The PDK used here is ASAP7 with modified .lib files: the timing, capacitance and power values were changed, while the .lef, .gds and wire RC files are unchanged. All results below are for the modified .lib, and differ from what the original PDK gives.

### src/rtl/norm_unit_pkg.sv
// Shared constants for the normalizer: default data width, FSM state
// encodings and operating-mode values.
package norm_unit_pkg;

    localparam int REG_WIDTH = 32;

    localparam logic NORM_LOG = 1'b0;
    localparam logic NORM_ARI = 1'b1;

    typedef enum logic [1:0] {
        IDLE  = 2'b00,
        SHIFT = 2'b01,
        DONE  = 2'b10
    } norm_state_e;

endpackage

### src/rtl/norm_unit.sv
// Iterative normalizer: shifts the operand left one bit per cycle until the
// leading-zero (logical) or redundant-sign (arithmetic) run is removed.
module norm_unit
    import norm_unit_pkg::*;
#(
    parameter int WIDTH = REG_WIDTH,
    parameter int CW    = $clog2(WIDTH) + 1
) (
    input  logic             clk,
    input  logic             rst_n,
    input  logic             start,
    input  logic             mode,
    input  logic [WIDTH-1:0] data_in,
    output logic             busy,
    output logic             done,
    output logic [WIDTH-1:0] o_data,
    output logic [CW-1:0]    o_count,
    output logic             zero
);

    localparam logic [CW-1:0]    CNT_FULL = CW'(WIDTH);
    localparam logic [CW-1:0]    CNT_SIGN = CW'(WIDTH - 1);
    localparam logic [WIDTH-1:0] MSB_ONLY = {1'b1, {(WIDTH-1){1'b0}}};

    norm_state_e      r_state;
    logic [WIDTH-1:0] r_data;
    logic [CW-1:0]    r_count;
    logic             r_zero;
    logic             r_mode;

    norm_state_e      w_state_next;
    logic [WIDTH-1:0] w_data_next;
    logic [CW-1:0]    w_count_next;
    logic             w_zero_next;
    logic             w_mode_next;
    logic             w_normalized;
    logic             w_in_zero;
    logic             w_in_ones;

    assign w_in_zero    = (data_in == '0);
    assign w_in_ones    = (&data_in);
    // Arithmetic operands are normalized once the top two bits disagree.
    assign w_normalized = (r_mode == NORM_LOG) ? r_data[WIDTH-1]
                                               : (r_data[WIDTH-1] ^ r_data[WIDTH-2]);

    always_ff @(posedge clk or negedge rst_n) begin
        if (!rst_n) begin
            r_state <= IDLE;
            r_data  <= '0;
            r_count <= '0;
            r_zero  <= 1'b0;
            r_mode  <= NORM_LOG;
        end else begin
            r_state <= w_state_next;
            r_data  <= w_data_next;
            r_count <= w_count_next;
            r_zero  <= w_zero_next;
            r_mode  <= w_mode_next;
        end
    end

    always_comb begin
        w_state_next = r_state;
        w_data_next  = r_data;
        w_count_next = r_count;
        w_zero_next  = r_zero;
        w_mode_next  = r_mode;
        case (r_state)
            SHIFT: begin
                if (w_normalized) begin
                    w_state_next = DONE;
                end else begin
                    w_data_next  = {r_data[WIDTH-2:0], 1'b0};
                    w_count_next = r_count + 1'b1;
                end
            end
            default: begin
                if (start) begin
                    w_mode_next  = mode;
                    w_data_next  = data_in;
                    w_count_next = '0;
                    w_zero_next  = 1'b0;
                    w_state_next = SHIFT;
                    // Operands with no terminating bit would never normalize; resolve them here.
                    if (w_in_zero) begin
                        w_data_next  = '0;
                        w_zero_next  = 1'b1;
                        w_count_next = (mode == NORM_LOG) ? CNT_FULL : CNT_SIGN;
                        w_state_next = DONE;
                    end else if ((mode == NORM_ARI) && w_in_ones) begin
                        w_data_next  = MSB_ONLY;
                        w_count_next = CNT_SIGN;
                        w_state_next = DONE;
                    end
                end else begin
                    w_state_next = IDLE;
                end
            end
        endcase
    end

    assign busy    = (r_state == SHIFT);
    assign done    = (r_state == DONE);
    assign o_data  = r_data;
    assign o_count = r_count;
    assign zero    = r_zero;

endmodule

### config.mk
export PLATFORM = asap7
export DESIGN_NAME = norm_unit
export DESIGN_NICKNAME = d
export VERILOG_FILES = /design/src/rtl/norm_unit_pkg.sv /design/src/rtl/norm_unit.sv
export SDC_FILE = /design/constraint.sdc
export NUM_CORES = 1
export LEC_CHECK = 0
export BUFFER_PORTS_ARGS = -buffer_cell BUFx2_ASAP7_75t_R
export CAP_MARGIN = 0
export CORE_MARGIN = 0.5
export CORE_UTILIZATION = 30
export CORNER = TC
export CTS_BUF_LIST = BUFx8_ASAP7_75t_R
export CTS_CLUSTER_DIAMETER = 5
export DETAILED_ROUTE_END_ITERATION = 8
export PLACE_DENSITY = 0.56
export SYNTH_ARGS = -nofsm -noshare
export SYNTH_HDL_FRONTEND = slang
export SYNTH_SLANG_ARGS = --single-unit
export TC_NLDM_LIB_FILES = /design/modified/asap7sc7p5t_AO_RVT_TT_nldm_211120.lib /design/modified/asap7sc7p5t_INVBUF_RVT_TT_nldm_220122.lib /design/modified/asap7sc7p5t_OA_RVT_TT_nldm_211120.lib /design/modified/asap7sc7p5t_SIMPLE_RVT_TT_nldm_211120.lib /design/modified/asap7sc7p5t_SEQ_RVT_TT_nldm_220123.lib
### constraint.sdc
# times in ps, capacitances in fF
create_clock -name clk -period 505 [get_ports clk]
set_clock_uncertainty 10 [all_clocks]
set_input_delay 126.25 -clock clk [delete_from_list [all_inputs] [get_ports clk]]
set_output_delay 126.25 -clock clk [all_outputs]
set_load 2 [all_outputs]
### asap7_excerpts/config.mk
# Some lines of asap7/config.mk
# A value set with ?= is a default, which the design's own settings replace.
export DONT_USE_CELLS          = *x1p*_ASAP7* *xp*_ASAP7*
export DONT_USE_CELLS          += SDF* ICG*
export IO_PLACER_H             ?= M4
export IO_PLACER_V             ?= M5
export MIN_ROUTING_LAYER       ?= M2
export MIN_CLK_ROUTING_LAYER   ?= M4
export MAX_ROUTING_LAYER       ?= M7
### asap7_excerpts/tech.lef
# Some lines of asap7/lef/asap7_tech_1x_201209.lef
LAYER M2
  TYPE ROUTING ;
  DIRECTION HORIZONTAL ;
  WIDTH 0.018 ;
  PITCH 0.045 0.036 ;
END M2
LAYER M3
  TYPE ROUTING ;
  DIRECTION VERTICAL ;
  PITCH 0.036 ;
  WIDTH 0.018 ;
END M3
LAYER M4
  TYPE ROUTING ;
  DIRECTION HORIZONTAL ;
  PITCH 0.048 ;
  WIDTH 0.024 ;
END M4
LAYER M5
  TYPE ROUTING ;
  DIRECTION VERTICAL ;
  PITCH 0.048 ;
  WIDTH 0.024 ;
END M5
LAYER M6
  TYPE ROUTING ;
  DIRECTION HORIZONTAL ;
  PITCH 0.064 ;
  WIDTH 0.032 ;
END M6
LAYER M7
  TYPE ROUTING ;
  DIRECTION VERTICAL ;
  PITCH 0.064 ;
  WIDTH 0.032 ;
  TYPE ROUTING ;
  DIRECTION VERTICAL ;
END M7
# Some lines of asap7/lef/asap7sc7p5t_28_R_1x_220121a.lef
SITE asap7sc7p5t
  CLASS CORE ;
  SIZE 0.054 BY 0.270 ;
END asap7sc7p5t
### asap7_excerpts/setRC.tcl
# Some lines of asap7/setRC.tcl
# Resistance in kohm and capacitance in fF, per um of wire. Final timing uses extracted values instead.
set_layer_rc -layer M2 -resistance 4.62311E-02 -capacitance 1.84542E-01
set_layer_rc -layer M3 -resistance 3.63251E-02 -capacitance 1.53955E-01
set_layer_rc -layer M4 -resistance 2.03083E-02 -capacitance 1.89434E-01
set_layer_rc -layer M5 -resistance 1.93005E-02 -capacitance 1.71593E-01
set_layer_rc -layer M6 -resistance 1.18619E-02 -capacitance 1.76146E-01
set_layer_rc -layer M7 -resistance 1.25311E-02 -capacitance 1.47030E-01
set_wire_rc -signal -resistance 3.23151E-02 -capacitance 1.73323E-01
set_wire_rc -clock -resistance 5.13971E-02 -capacitance 1.44549E-01
### asap7_excerpts/modified/cells.lib
/* modified .lib (not the original values) */
/* Excerpt of the modified library that the flow read. It holds, for a selection of cell families,
   the type with the most total area after synthesis of run 1. It also covers part of the worst
   setup path after layout of run 1. Some of that path's arcs have their delay table, with only the
   index points near the path's slews and loads. Further tables are examples, with their first few
   index points only. All files have the units and conditions of the first. Everything else is left
   out. */
/* /design/modified/asap7sc7p5t_AO_RVT_TT_nldm_211120.lib (modified) */
library (asap7sc7p5t_AO_RVT_TT_nldm_211120) {
  delay_model : table_lookup;
  capacitive_load_unit (1,ff);
  leakage_power_unit : "1pW";
  time_unit : "1ps";
  voltage_unit : "1V";
  nom_voltage : 0.7;
  lu_table_template (delay_template_7x7_x1) {
    variable_1 : input_net_transition;
    variable_2 : total_output_net_capacitance;
  }
  cell (AO21x1_ASAP7_75t_R) {
    area : 0.08748;
    leakage_power () {
      value : 112.84;
    }
    pin (Y) {
      direction : output;
      function : "(A1 * A2) + (B)";
      timing () {
        related_pin : "A1";
        timing_sense : positive_unate;
        timing_type : combinational;
        cell_rise (delay_template_7x7_x1) {
          index_1 ("5, 10, 20");
          index_2 ("0.72, 1.44, 2.88");
          values ( \
            "20.8673, 24.9631, 32.4054", \
            "22.2539, 26.3476, 33.7832", \
            "24.8009, 28.8989, 36.3496" \
          );
        }
      }
    }
    pin (A1) {
      direction : input;
      capacitance : 0.795116;
    }
    pin (A2) {
      direction : input;
      capacitance : 0.815129;
    }
    pin (B) {
      direction : input;
      capacitance : 0.816154;
    }
  }
}
/* /design/modified/asap7sc7p5t_INVBUF_RVT_TT_nldm_220122.lib (modified) */
library (asap7sc7p5t_INVBUF_RVT_TT_nldm_211120) {
  lu_table_template (delay_template_7x7_x1) {
    variable_1 : input_net_transition;
    variable_2 : total_output_net_capacitance;
  }
  cell (BUFx2_ASAP7_75t_R) {
    area : 0.0729;
    leakage_power () {
      value : 196.453;
    }
    pin (Y) {
      direction : output;
      function : "A";
      timing () {
        related_pin : "A";
        timing_sense : positive_unate;
        timing_type : combinational;
        cell_fall (delay_template_7x7_x1) {
          index_1 ("20, 40");
          index_2 ("1.44, 2.88");
          values ( \
            "42.9017, 48.2744", \
            "54.4883, 60.1589" \
          );
        }
      }
    }
    pin (A) {
      direction : input;
      capacitance : 0.721277;
    }
  }
  cell (INVx1_ASAP7_75t_R) {
    area : 0.04374;
    leakage_power () {
      value : 56.2747;
    }
    pin (Y) {
      direction : output;
      function : "!A";
    }
    pin (A) {
      direction : input;
      capacitance : 0.874098;
    }
  }
  cell (INVx2_ASAP7_75t_R) {
    area : 0.05832;
    pin (Y) {
      direction : output;
      function : "!A";
      timing () {
        related_pin : "A";
        timing_sense : negative_unate;
        timing_type : combinational;
        cell_fall (delay_template_7x7_x1) {
          index_1 ("20, 40, 80");
          index_2 ("2.88, 5.76");
          values ( \
            "14.6645, 20.4606", \
            "19.5204, 27.3816", \
            "25.8839, 36.8838" \
          );
        }
      }
    }
    pin (A) {
      direction : input;
      capacitance : 1.68186;
    }
  }
}
/* /design/modified/asap7sc7p5t_OA_RVT_TT_nldm_211120.lib (modified) */
library (asap7sc7p5t_OA_RVT_TT_nldm_211120) {
  lu_table_template (delay_template_7x7_x1) {
    variable_1 : input_net_transition;
    variable_2 : total_output_net_capacitance;
  }
  power_lut_template (power_template_7x7_x1) {
    variable_1 : input_transition_time;
    variable_2 : total_output_net_capacitance;
  }
  cell (OA22x2_ASAP7_75t_R) {
    area : 0.1458;
    leakage_power () {
      value : 240.45;
    }
    pin (Y) {
      direction : output;
      function : "(A1 * B1) + (A1 * B2) + (A2 * B1) + (A2 * B2)";
      timing () {
        related_pin : "A1";
        timing_sense : positive_unate;
        timing_type : combinational;
        cell_rise (delay_template_7x7_x1) {
          index_1 ("5, 10");
          index_2 ("1.44, 2.88, 5.76");
          values ( \
            "26.4904, 30.9398, 38.5996", \
            "28.2893, 32.7244, 40.3892" \
          );
        }
      }
      internal_power () {
        related_pin : "B2";
        when : "(!A1 * A2 * !B1)";
        rise_power (power_template_7x7_x1) {
          index_1 ("5, 10, 20");
          index_2 ("1.44, 2.88");
          values ( \
            "0.123738, 0.12976", \
            "0.121256, 0.127051", \
            "0.117374, 0.121654" \
          );
        }
      }
    }
    pin (A1) {
      direction : input;
      capacitance : 0.552707;
    }
    pin (A2) {
      direction : input;
      capacitance : 0.591722;
    }
    pin (B1) {
      direction : input;
      capacitance : 0.505154;
    }
    pin (B2) {
      direction : input;
      capacitance : 0.560206;
    }
  }
}
/* /design/modified/asap7sc7p5t_SIMPLE_RVT_TT_nldm_211120.lib (modified) */
library (asap7sc7p5t_SIMPLE_RVT_TT_nldm_211120) {
  lu_table_template (delay_template_7x7_x1) {
    variable_1 : input_net_transition;
    variable_2 : total_output_net_capacitance;
  }
  power_lut_template (power_template_7x7_x1) {
    variable_1 : input_transition_time;
    variable_2 : total_output_net_capacitance;
  }
  cell (AND3x1_ASAP7_75t_R) {
    area : 0.08748;
    leakage_power () {
      value : 131.996;
    }
    pin (Y) {
      direction : output;
      function : "(A * B * C)";
      timing () {
        related_pin : "A";
        timing_sense : positive_unate;
        timing_type : combinational;
        cell_rise (delay_template_7x7_x1) {
          index_1 ("5, 10");
          index_2 ("0.72, 1.44, 2.88");
          values ( \
            "28.9122, 33.905, 42.4435", \
            "30.6227, 35.6779, 44.1184" \
          );
        }
      }
      internal_power () {
        related_pin : "C";
        rise_power (power_template_7x7_x1) {
          index_1 ("5, 10");
          index_2 ("0.72, 1.44");
          values ( \
            "0.11538, 0.120413", \
            "0.111586, 0.116388" \
          );
        }
      }
    }
    pin (A) {
      direction : input;
      capacitance : 0.701808;
    }
    pin (B) {
      direction : input;
      capacitance : 0.658088;
    }
    pin (C) {
      direction : input;
      capacitance : 0.657225;
    }
  }
  cell (NAND2x1_ASAP7_75t_R) {
    area : 0.08748;
    leakage_power () {
      value : 67.5143;
    }
    pin (Y) {
      direction : output;
      function : "(!A) + (!B)";
    }
    pin (A) {
      direction : input;
      capacitance : 1.0595;
    }
    pin (B) {
      direction : input;
      capacitance : 1.05965;
    }
  }
  cell (NAND2x2_ASAP7_75t_R) {
    area : 0.1458;
    pin (Y) {
      direction : output;
      function : "(!A) + (!B)";
      timing () {
        related_pin : "A";
        timing_sense : negative_unate;
        timing_type : combinational;
        cell_rise (delay_template_7x7_x1) {
          index_1 ("40, 80");
          index_2 ("1.44, 2.88, 5.76, 11.52");
          values ( \
            "33.4808, 39.9478, 50.696, 69.0757", \
            "45.6667, 54.7965, 69.2772, 92.1413" \
          );
        }
      }
    }
    pin (A) {
      direction : input;
      capacitance : 2.05659;
    }
    pin (B) {
      direction : input;
      capacitance : 2.18229;
    }
  }
  cell (NOR2x1_ASAP7_75t_R) {
    area : 0.08748;
    leakage_power () {
      value : 99.296;
    }
    pin (Y) {
      direction : output;
      function : "(!A * !B)";
      timing () {
        related_pin : "A";
        timing_sense : negative_unate;
        timing_type : combinational;
        cell_rise (delay_template_7x7_x1) {
          index_1 ("5, 10");
          index_2 ("0.72, 1.44");
          values ( \
            "11.1104, 14.469", \
            "12.9104, 16.2955" \
          );
        }
      }
    }
    pin (A) {
      direction : input;
      capacitance : 1.20163;
    }
    pin (B) {
      direction : input;
      capacitance : 1.22062;
    }
  }
  cell (OR5x1_ASAP7_75t_R) {
    area : 0.11664;
    leakage_power () {
      value : 109.087;
    }
    pin (Y) {
      direction : output;
      function : "(A) + (B) + (C) + (D) + (E)";
      timing () {
        related_pin : "A";
        timing_sense : positive_unate;
        timing_type : combinational;
        cell_rise (delay_template_7x7_x1) {
          index_1 ("5, 10");
          index_2 ("0.72, 1.44");
          values ( \
            "24.9774, 29.8648", \
            "27.5921, 32.4408" \
          );
        }
      }
    }
    pin (A) {
      direction : input;
      capacitance : 0.630326;
    }
    pin (B) {
      direction : input;
      capacitance : 0.572994;
    }
    pin (C) {
      direction : input;
      capacitance : 0.570967;
    }
    pin (D) {
      direction : input;
      capacitance : 0.571736;
    }
    pin (E) {
      direction : input;
      capacitance : 0.617252;
    }
  }
  cell (TIEHIx1_ASAP7_75t_R) {
    area : 0.04374;
    leakage_power () {
      value : 0.745308;
    }
    pin (H) {
      direction : output;
      function : "1";
    }
  }
}
/* /design/modified/asap7sc7p5t_SEQ_RVT_TT_nldm_220123.lib (modified) */
library (asap7sc7p5t_SEQ_RVT_TT_nldm_220123) {
  lu_table_template (delay_template_7x7) {
    variable_1 : input_net_transition;
    variable_2 : total_output_net_capacitance;
  }
  power_lut_template (passive_power_template_7x1) {
    variable_1 : input_transition_time;
  }
  cell (DFFASRHQNx1_ASAP7_75t_R) {
    area : 0.37908;
    leakage_power () {
      value : 242.386;
    }
    pin (QN) {
      direction : output;
      function : "IQN";
      timing () {
        related_pin : "CLK";
        timing_sense : non_unate;
        timing_type : rising_edge;
        cell_fall (delay_template_7x7) {
          index_1 ("20, 40");
          index_2 ("2.88, 5.76, 11.52, 23.04");
          values ( \
            "93.9981, 111.459, 139.567, 189.973", \
            "101.366, 118.832, 146.96, 197.327" \
          );
        }
      }
    }
    pin (CLK) {
      direction : input;
      capacitance : 0.606398;
      internal_power () {
        when : "(!D * !RESETN * !SETN * !QN)";
        rise_power (passive_power_template_7x1) {
          index_1 ("5, 10");
          values ( \
            "0.320417, 0.31693" \
          );
        }
      }
    }
    pin (D) {
      direction : input;
      capacitance : 0.735799;
    }
    pin (RESETN) {
      direction : input;
      capacitance : 0.969125;
    }
    pin (SETN) {
      direction : input;
      capacitance : 1.41408;
    }
    ff (IQN,IQNN) {
      clear : "!SETN";
      clocked_on : "CLK";
      next_state : "!D";
      preset : "!RESETN";
    }
  }
}
The following results are with the modified .lib, not the original.
Word level (Yosys, flattened, before mapping)
Index checks and enable logic that the tools add are counted.
{"block": "totals", "ff_bits": 42, "inputBits": 36, "output_inout_bits": 41, "word_cells": 36}
{"block": "classes", "add_sub_neg": 1, "n_eq_ne": 4, "muxes": 18, "bitwise_logic": 2, "n_reduce_logical": 6}
{"operator": "two-way mux 32 bit", "n": 5}
{"operator": "logical NOT 32 bit", "n": 1}
{"operator": "AND reduction 32 bit", "n": 1}
{"operator": "two-way mux 6 bit", "n": 5}
{"operator": "two-way mux 2 bit", "n": 5}
{"operator": "adder 6 x 1 -> 6 bit (second input constant)", "n": 1}
{"operator": "two-way mux 5 bit", "n": 1}
{"operator": "AND reduction 2 bit", "n": 2}
{"operator": "equality test 2 x 1 -> 1 bit (second input constant)", "n": 1}
{"operator": "equality test 2 bit (second input constant)", "n": 1}
{"operator": "two-way mux 1 bit", "n": 2}
{"operator": "!= test 2 x 1 -> 1 bit (second input constant)", "n": 1}
{"operator": "!= test 2 bit (second input constant)", "n": 1}
{"operator": "nonzero test 2 bit", "n": 1}
{"operator": "logical AND 1 bit", "n": 1}
{"operator": "inverter 1 bit", "n": 1}
{"operator": "bitwise XOR 1 bit", "n": 1}

Depth between registers and ports, before layout
Gate-level depths: netlist of run 1.
{"block": "depth", "depth_word": 6, "mapped_depth": 7, "mapped_depth_nobuf": 6}

Worst setup path after synthesis of run 1
Ideal clock, no wire load.
{"block": "synth_timing", "path_kind": "register -> register", "start": "register r_state[0]", "end": "register r_data[31], in the netlist o_data[31]", "setup_ps": 34.5, "arrival_time_ps": 385.3, "path_slack_ps": 75.2, "stages_incl_launch_ff": 7, "n_path_buf": 2, "synth_period_minus_slack_ps": 429.8, "path_cell_list": "DFFASRHQNx1 > INVx1 > NAND2x1 > BUFx3 > BUFx2 > OA211x2 > AOI21x1"}
{"block": "synth_via", "elab_chain_cells": 3, "elab_cells_between_ends": 5, "classes_between": "eq/ne: 2; mux: 1; reduce/logical: 2"}
{"element": "start, declared", "line": "norm_unit.sv:25", "rtl": "norm_state_e r_state;"}
{"element": "start signal, assigned", "line": "norm_unit.sv:54", "rtl": "r_state <= w_state_next;"}
{"element": "equality test 2 x 1 -> 1 bit *", "line": "norm_unit.sv:68", "rtl": "case (r_state)"}
{"element": "!= test 2 bit (no source line) or nonzero test 2 bit (tied branches)"}
{"element": "AND reduction 2 bit (no source line)"}
{"element": "end signal, assigned", "line": "norm_unit.sv:55", "rtl": "r_data <= w_data_next;"}
{"element": "end, declared", "line": "norm_unit.sv:26", "rtl": "logic [WIDTH-1:0] r_data;"}
Every way passes the cells marked *; elsewhere a longest branch is shown, timed or not.
A chain may end at the register's enable or synchronous reset.

Final worst setup path of run 1
{"block": "layout_timing", "start": "register r_state[1]", "end": "output port busy"}
{"block": "layout_via", "elab_chain_cells": 1}
{"element": "equality test 2 x 1 -> 1 bit", "line": "norm_unit.sv:102", "rtl": "assign busy = (r_state == SHIFT);"}
{"element": "end, declared", "line": "norm_unit.sv:14", "rtl": "output logic busy,"}
Every way passes these cells.

Cells and area after synthesis of run 1, for the excerpt's cell types
{"cell_type": "DFFASRHQNx1", "n": 42, "area_um2": 15.921}
{"cell_type": "OA22x2", "n": 31, "area_um2": 4.520}
{"cell_type": "AND3x1", "n": 37, "area_um2": 3.237}
{"cell_type": "AO21x1", "n": 37, "area_um2": 3.237}
{"cell_type": "INVx1", "n": 44, "area_um2": 1.925}
{"cell_type": "BUFx2", "n": 10, "area_um2": 0.729}
{"cell_type": "NAND2x1", "n": 7, "area_um2": 0.612}
{"cell_type": "OR5x1", "n": 5, "area_um2": 0.583}
{"cell_type": "NOR2x1", "n": 3, "area_um2": 0.262}
{"cell_type": "INVx2", "n": 1, "area_um2": 0.058}
{"cell_type": "TIEHIx1", "n": 1, "area_um2": 0.044}
{"cell_type": "types not in the excerpt (22)", "n": 65, "area_um2": 7.494}
{"cell_type": "all cells", "n": 283, "area_um2": 38.622}

Slew, load and delay along the final worst setup path of run 1
With extracted wires. A load is pins plus wire; the timer also models wire resistance, so a delay can differ from the table's value at that load.
{"block": "layout_path_start", "path_kind": "register -> output", "launch_clock_arrival_ps": 97.4}
{"cell_type": "DFFASRHQNx1", "arc": "CLK to QN", "edges": "rise to fall", "input_wire_delay_ps": 0.0, "in_slew_ps": 33.2, "load_fF": 6.23, "cell_delay_ps": 118.2, "t_out_ps": 215.6}
{"cell_type": "NAND2x2", "arc": "A to Y", "edges": "fall to rise", "input_wire_delay_ps": 0.8, "in_slew_ps": 79.6, "load_fF": 4.41, "cell_delay_ps": 62.2, "t_out_ps": 278.6}
{"cell_type": "INVx2", "arc": "A to Y", "edges": "rise to fall", "input_wire_delay_ps": 0.3, "in_slew_ps": 67.1, "load_fF": 3.21, "cell_delay_ps": 24.8, "t_out_ps": 303.7}
{"cell_type": "BUFx2", "arc": "A to Y", "edges": "fall to fall", "input_wire_delay_ps": 0.5, "in_slew_ps": 29.3, "load_fF": 2.12, "cell_delay_ps": 50.8, "t_out_ps": 355.0}
{"block": "layout_path_end", "arrival_time_ps": 355.2, "t_required_ps": 368.7, "path_slack_ps": 13.6}

The following results are with the modified .lib, not the original.
==> results.json, run 1 <==
{
  "status": "complete, no violations",
  "switching_share_pct": 41.2,
  "netlist.area_leader.share_pct": 41.2,
  "pwr-share-clk_pct": 12.1,
  "syn_inst": 283,
  "cts_tree": "built",
  "synth.largest_area_cell": "DFFASRHQNx1",
  "cp_cell_sequence": "NAND2x2, INVx2, BUFx2",
  "fmax_ghz": 2.03,
  "cp-start-kind": "flip-flop",
  "max_stage_delay_ps": 118,
  "die_w_um": 12.3,
  "tightest_slew_ps": 185,
  "die_area_um2": 152,
  "cap_violations": 0,
  "grt_overflow_total": 0,
  "m2_length_um": 402,
  "yosys_warnings": 1,
  "port_buffers": 76,
  "final.setup.tns_ps": 0,
  "boundaryPins": 77,
  "synth_area_um2": 38.6,
  "fin_nets": 441,
  "start_util_pct": 30.9,
  "grt_pass1_vias": 3190,
  "postSynthAreaPerCell_um2": 0.136,
  "dr.pass1.iters": 4,
  "antenna_cells": 0,
  "grt_usage_pct": 8.11,
  "hold_buffers": 0,
  "synth_cell_types": 33,
  "num_rows": 41,
  "cts_buffer_depth": 2,
  "crit_type": "flip-flop to output port",
  "finalCriticalPeriod_ps": 491,
  "worstSkewPairLatency_ps": 97,
  "hold_viol": 0,
  "grt_max_degree": 32,
  "synthTopCellsByArea": "DFFASRHQNx1 (41%), OA22x2 (12%), AND3x1 (8.4%)",
  "p_leak_nw": 39.0,
  "wl_m3_um": 465,
  "wl_m4_um": 86,
  "rsz0062_at_grt": "no",
  "drt_iter0_drc": 74,
  "power_frac_seq_pct": 29.6,
  "cp_slowest_cell": "DFFASRHQNx1",
  "grt_pass1_wl_um": 1570,
  "period_share_pct": 97.3,
  "fp.coreArea_um2": 125,
  "post-place-ws_ps": 16.5,
  "via_per_inst": 6.88,
  "antenna_left": 0,
  "cp.required_ps": 369,
  "relSlewSlack_pct": 42.3,
  "setup_viol": 0,
  "clockRootBuffer": "BUFx8",
  "clock-sinks": 42,
  "layout_commonest_cell": "BUFx2",
  "critPathCaptureType": "output port",
  "finalWorstSetupSlack_ps": 13.6,
  "clk_pin_slew_ps": 33,
  "timing.critical_path.fanout_max": 5,
  "p_total_mw": 0.774,
  "h-tree-depth": 2,
  "drv_slew": 0,
  "fillers": 676,
  "drive_gt1_share_pct": 38.2,
  "combPwrFrac_pct": 58.3,
  "drc_errors": 0,
  "wl_per_cell_um": 2.02,
  "p_int_mw": 0.455,
  "hp-class": "primary input to asynchronous set/reset pin",
  "gp_congestion": 0.537,
  "cp.arrival_ps": 355,
  "vias": 3359,
  "synthToLayoutAreaGrowth_pct": 29.0,
  "powerDensity_nw_per_um2": 15500,
  "die_y_um": 12.3,
  "synth_seq_cells": 42,
  "synth_seq_area_share_pct": 41.2,
  "crit_buf_inv": 2,
  "power.switching_mw": 0.319,
  "ir_drop_mv": 5.30,
  "most-common-layout-cells": "BUFx2 (75), INVx1 (43), DFFASRHQNx1 (42), TIEHIx1 (42)",
  "routed_wl_um": 984,
  "place_hpwl_um": 730,
  "cpLargestDelayFamily": "flip-flops",
  "numCtsBuffers": 5
}
## worst paths after layout
check / cells after the start / slack, ps / to / from
max reg2reg: 5 / 25 / o_data[13] / o_data[31]
min in group clk: 2 / 62 / r_state[0] / start
max in group asynchronous: 2 / 297 / o_data[6] / rst_n
max: 3 / 14 / busy / r_state[1]
min: 1 / 43 / o_data[27] / rst_n
min reg2reg: 1 / 87 / o_data[31] / o_data[31]
## state kept, by name, indices dropped and copies added, names as in the netlist
signal and cells:
o_count 6, o_data 32, r_mode 1, r_state 2, zero 1
## synth_stat cells
| cell | number |
|---|---|
| BUFx6f | 4 |
| AOI21x1 | 2 |
| NAND3x1 | 1 |
| INVx2 | 1 |
| OR5x1 | 5 |
| NAND2x1 | 7 |
| AO211x2 | 1 |
| AO32x1 | 4 |
| OAI21x1 | 4 |
| INVx1 | 44 |
| OR3x2 | 1 |
| AND5x1 | 3 |
| OA211x2 | 2 |
| AOI221x1 | 1 |
| AND4x2 | 1 |
| BUFx2 | 10 |
| OR3x1 | 3 |
| BUFx3 | 3 |
| OR4x1 | 5 |
| DFFASRHQNx1 | 42 |
| AND3x1 | 37 |
| OA31x2 | 2 |
| AO21x1 | 37 |
| OA21x2 | 2 |
| AO33x2 | 2 |
| OA22x2 | 31 |
| AND2x2 | 7 |
| TIEHIx1 | 1 |
| NOR2x1 | 3 |
| NOR3x1 | 1 |
| OR2x2 | 3 |
| BUFx4f | 1 |
| AND4x1 | 12 |
## power by group through the flow
stage               Clock (mW)  Sequential [mW]  Combinational (mW)
finish                  0.0937            0.229               0.451
global route            0.0971            0.232               0.476
CTS                     0.0952            0.230               0.451
detailed placement           0            0.234               0.445
global placement             0            0.234               0.444
floorplan                    0            0.232               0.360
## worst reg2reg max path: stages, from the launching register on
cell	delay, ps
DFFASRHQNx1	110
OR3x2	77
AND4x2	43
NOR2x1	75
BUFx3	97
OA22x2	47
## layout make-up
class,instances,area (µm²),share of cell area [%]
clock buffers,8,1.40,2.81
tie cells,42,1.84,3.69
flip-flops and latches,42,15.9,31.9
multi-input cells,177,19.0,38.2
repair buffers,92,7.25,14.5
well taps,82,2.39,4.80
inverters,45,2.00,4.01
## through the flow
step / cells / instance area [µm²] / hold slack [ps] / util (%)
final: 488 / 49.8 / 42.5 / 39.9
after global routing: 488 / 49.8 / 44.6 / 39.9
after CTS: 487 / 49.7 / 43.3 / 39.8
after detailed placement: 477 / 48.1 / 88.8 / 38.5
after global placement: 477 / 48.1 / 88.5 / 38.5
after floorplan: 324 / 40.4 / 82.8 / -
## timing repair
item / in CTS / in global routing
gates cloned: 0 / 0
gates resized for setup: 2 / 0
setup endpoints to repair: 1 / 1
setup buffers: 2 / 1
## metal layers
layer  track usage (%)  share of wire (%)
M5                2.35                3.0
M6                   0                  0
M4                2.01                8.7
M3                15.8                 47
M7                   0                  0
M2                19.6                 41
## cells by family after synthesis
group | count (synthesis) | share of synthesized area [%]
AO/OA/AOI/OAI | 88 | 27.3
AND/OR/NAND/NOR | 89 | 21.9
flip-flops | 42 | 41.2
buffers and inverters | 63 | 9.51
other | 1 | 0.113
Power figures use the tool's default switching activity.
==> run 2: changes to the inputs <==
--- a/config.mk
+++ b/config.mk
@@ -8,12 +8,12 @@
 export BUFFER_PORTS_ARGS = -buffer_cell BUFx2_ASAP7_75t_R
 export CAP_MARGIN = 0
 export CORE_MARGIN = 0.5
-export CORE_UTILIZATION = 30
+export CORE_UTILIZATION = 55
 export CORNER = TC
 export CTS_BUF_LIST = BUFx8_ASAP7_75t_R
 export CTS_CLUSTER_DIAMETER = 5
 export DETAILED_ROUTE_END_ITERATION = 8
-export PLACE_DENSITY = 0.56
+export PLACE_DENSITY = 0.87
 export SYNTH_ARGS = -nofsm -noshare
 export SYNTH_HDL_FRONTEND = slang
 export SYNTH_SLANG_ARGS = --single-unit
The following results are with the modified .lib, not the original.
==> results.json, run 2 (same netlist as run 1, synthesis figures left out) <==
{
  "drt_iter0_drc": 105,
  "gp_congestion": 0.562,
  "final_cells": 464,
  "critPathCaptureType": "output port",
  "clockRootBuffer": "BUFx8",
  "status": "complete, no violations",
  "place_hpwl_um": 652,
  "fin_area_um2": 48.9,
  "timing.critical_path.fanout_max": 7,
  "worstSkewPairLatency_ps": 97,
  "vias": 3321,
  "cp.arrival_ps": 359,
  "numCtsBuffers": 5,
  "fin_nets": 439,
  "ir_drop_mv": 3.63,
  "power.switching_mw": 0.319,
  "routed_wl_um": 867,
  "via_per_inst": 7.16,
  "cp-start-kind": "flip-flop",
  "final_core_util_pct": 72.7,
  "cap_violations": 0,
  "finalWorstSetupSlack_ps": 9.93,
  "cp-startpoint": "r_state[0]",
  "clock-sinks": 42,
  "finalCriticalPeriod_ps": 495,
  "boundaryPins": 77,
  "final.setup.tns_ps": 0,
  "wl_m3_um": 430,
  "placed_area_um2": 47.6,
  "tightest_slew_ps": 191,
  "wl_m4_um": 113,
  "relSlewSlack_pct": 40.3,
  "cts_tree": "built",
  "antenna_cells": 0,
  "die_area_um2": 88.0,
  "hold_viol": 0,
  "holdWs_ps": 40.5,
  "drive_gt1_share_pct": 37.6,
  "crit_type": "flip-flop to output port",
  "grt_pass1_wl_um": 1400,
  "switching_share_pct": 41.6,
  "num_rows": 30,
  "p_int_mw": 0.447,
  "most-common-layout-cells": "BUFx2 (75), INVx1 (44), DFFASRHQNx1 (42), TIEHIx1 (42)",
  "clk_pin_slew_ps": 35,
  "grt_usage_pct": 12.4,
  "grt_max_degree": 28,
  "pwr-share-clk_pct": 10.6,
  "drv_slew": 0,
  "grt_pass1_vias": 3147,
  "grt_overflow_total": 0,
  "start_util_pct": 57.3,
  "p_leak_nw": 38.3,
  "layout_commonest_cell": "BUFx2",
  "power_frac_seq_pct": 30.2,
  "fp.coreArea_um2": 67.4,
  "antenna_left": 0,
  "combPwrFrac_pct": 59.2,
  "fmax_ghz": 2.02,
  "die_w_um": 9.38,
  "largest_register_ffs": 32,
  "post-place-ws_ps": 17.4,
  "setup_viol": 0,
  "hp-class": "primary input to asynchronous set/reset pin",
  "cts_buffer_depth": 2,
  "p_total_mw": 0.766,
  "dr.pass1.iters": 4,
  "m2_length_um": 294,
  "wl_per_cell_um": 1.87,
  "period_share_pct": 98.0,
  "rsz0062_at_grt": "no",
  "ff2ff_path_depth": 5,
  "drc_errors": 0,
  "dp.cells": 455,
  "synthToLayoutAreaGrowth_pct": 26.7,
  "h-tree-depth": 2,
  "die_y_um": 9.38,
  "reg2reg_from": "o_data[31]",
  "port_buffers": 76,
  "cp.required_ps": 369,
  "powerDensity_nw_per_um2": 15700
}
## run 2: cell types whose count changed in the layout (fill, tap and decap cells not counted), sizes merged
cell and change:
BUF -4, INV +2
## run 2: power groups by stage
stage	clock (mW)	combinational [mW]	sequential (mW)
2_1_floorplan	0	0.360	0.232
3_3_place_gp	0	0.442	0.234
3_5_place_dp	0	0.448	0.235
4_1_cts	0.0811	0.453	0.231
5_1_grt	0.0838	0.472	0.233
6_report	0.0814	0.454	0.231
## run 2: final cells by class
type / instances / area, µm²
clock buffer: 6 / 1.05
clock inverter: 2 / 0.102
fill: 365 / 18.4
inverter: 45 / 2.00
multi-input combinational: 177 / 19.0
sequential: 42 / 15.9
tap: 60 / 1.75
tie: 42 / 1.84
timing repair buffer: 90 / 7.25
## run 2: critical path: stages (launching register included)
cell and delay, ps:
DFFASRHQNx1 105, INVx2 38, NAND2x2 43, INVx2 25, BUFx2 51
## run 2: final timing paths
path | slack, ps | endpoint
hold / removal | 41 | o_data[6]
setup reg to reg | 45 | o_data[13]
max in group asynchronous | 299 | o_data[12]
setup / recovery | 10 | busy
min in group clk | 64 | r_state[0]
hold reg to reg | 86 | o_data[31]
## run 2: what timing repair did
item	4_1_cts	5_1_grt
setup buffers	1	0
hold buffers	0	0
resized for setup	2	0
endpoints found under the setup margin	1	0
hold endpoints to repair	0	0
## run 2: metal layers
metal,global-route usage [%],share of wire [%],up-vias
M2,28.6,34,1748
M7,0,0,-
M6,0,0,0
M5,3.67,3.3,0
M4,3.19,13,38
M3,25.0,50,310
M1,-,-,1225
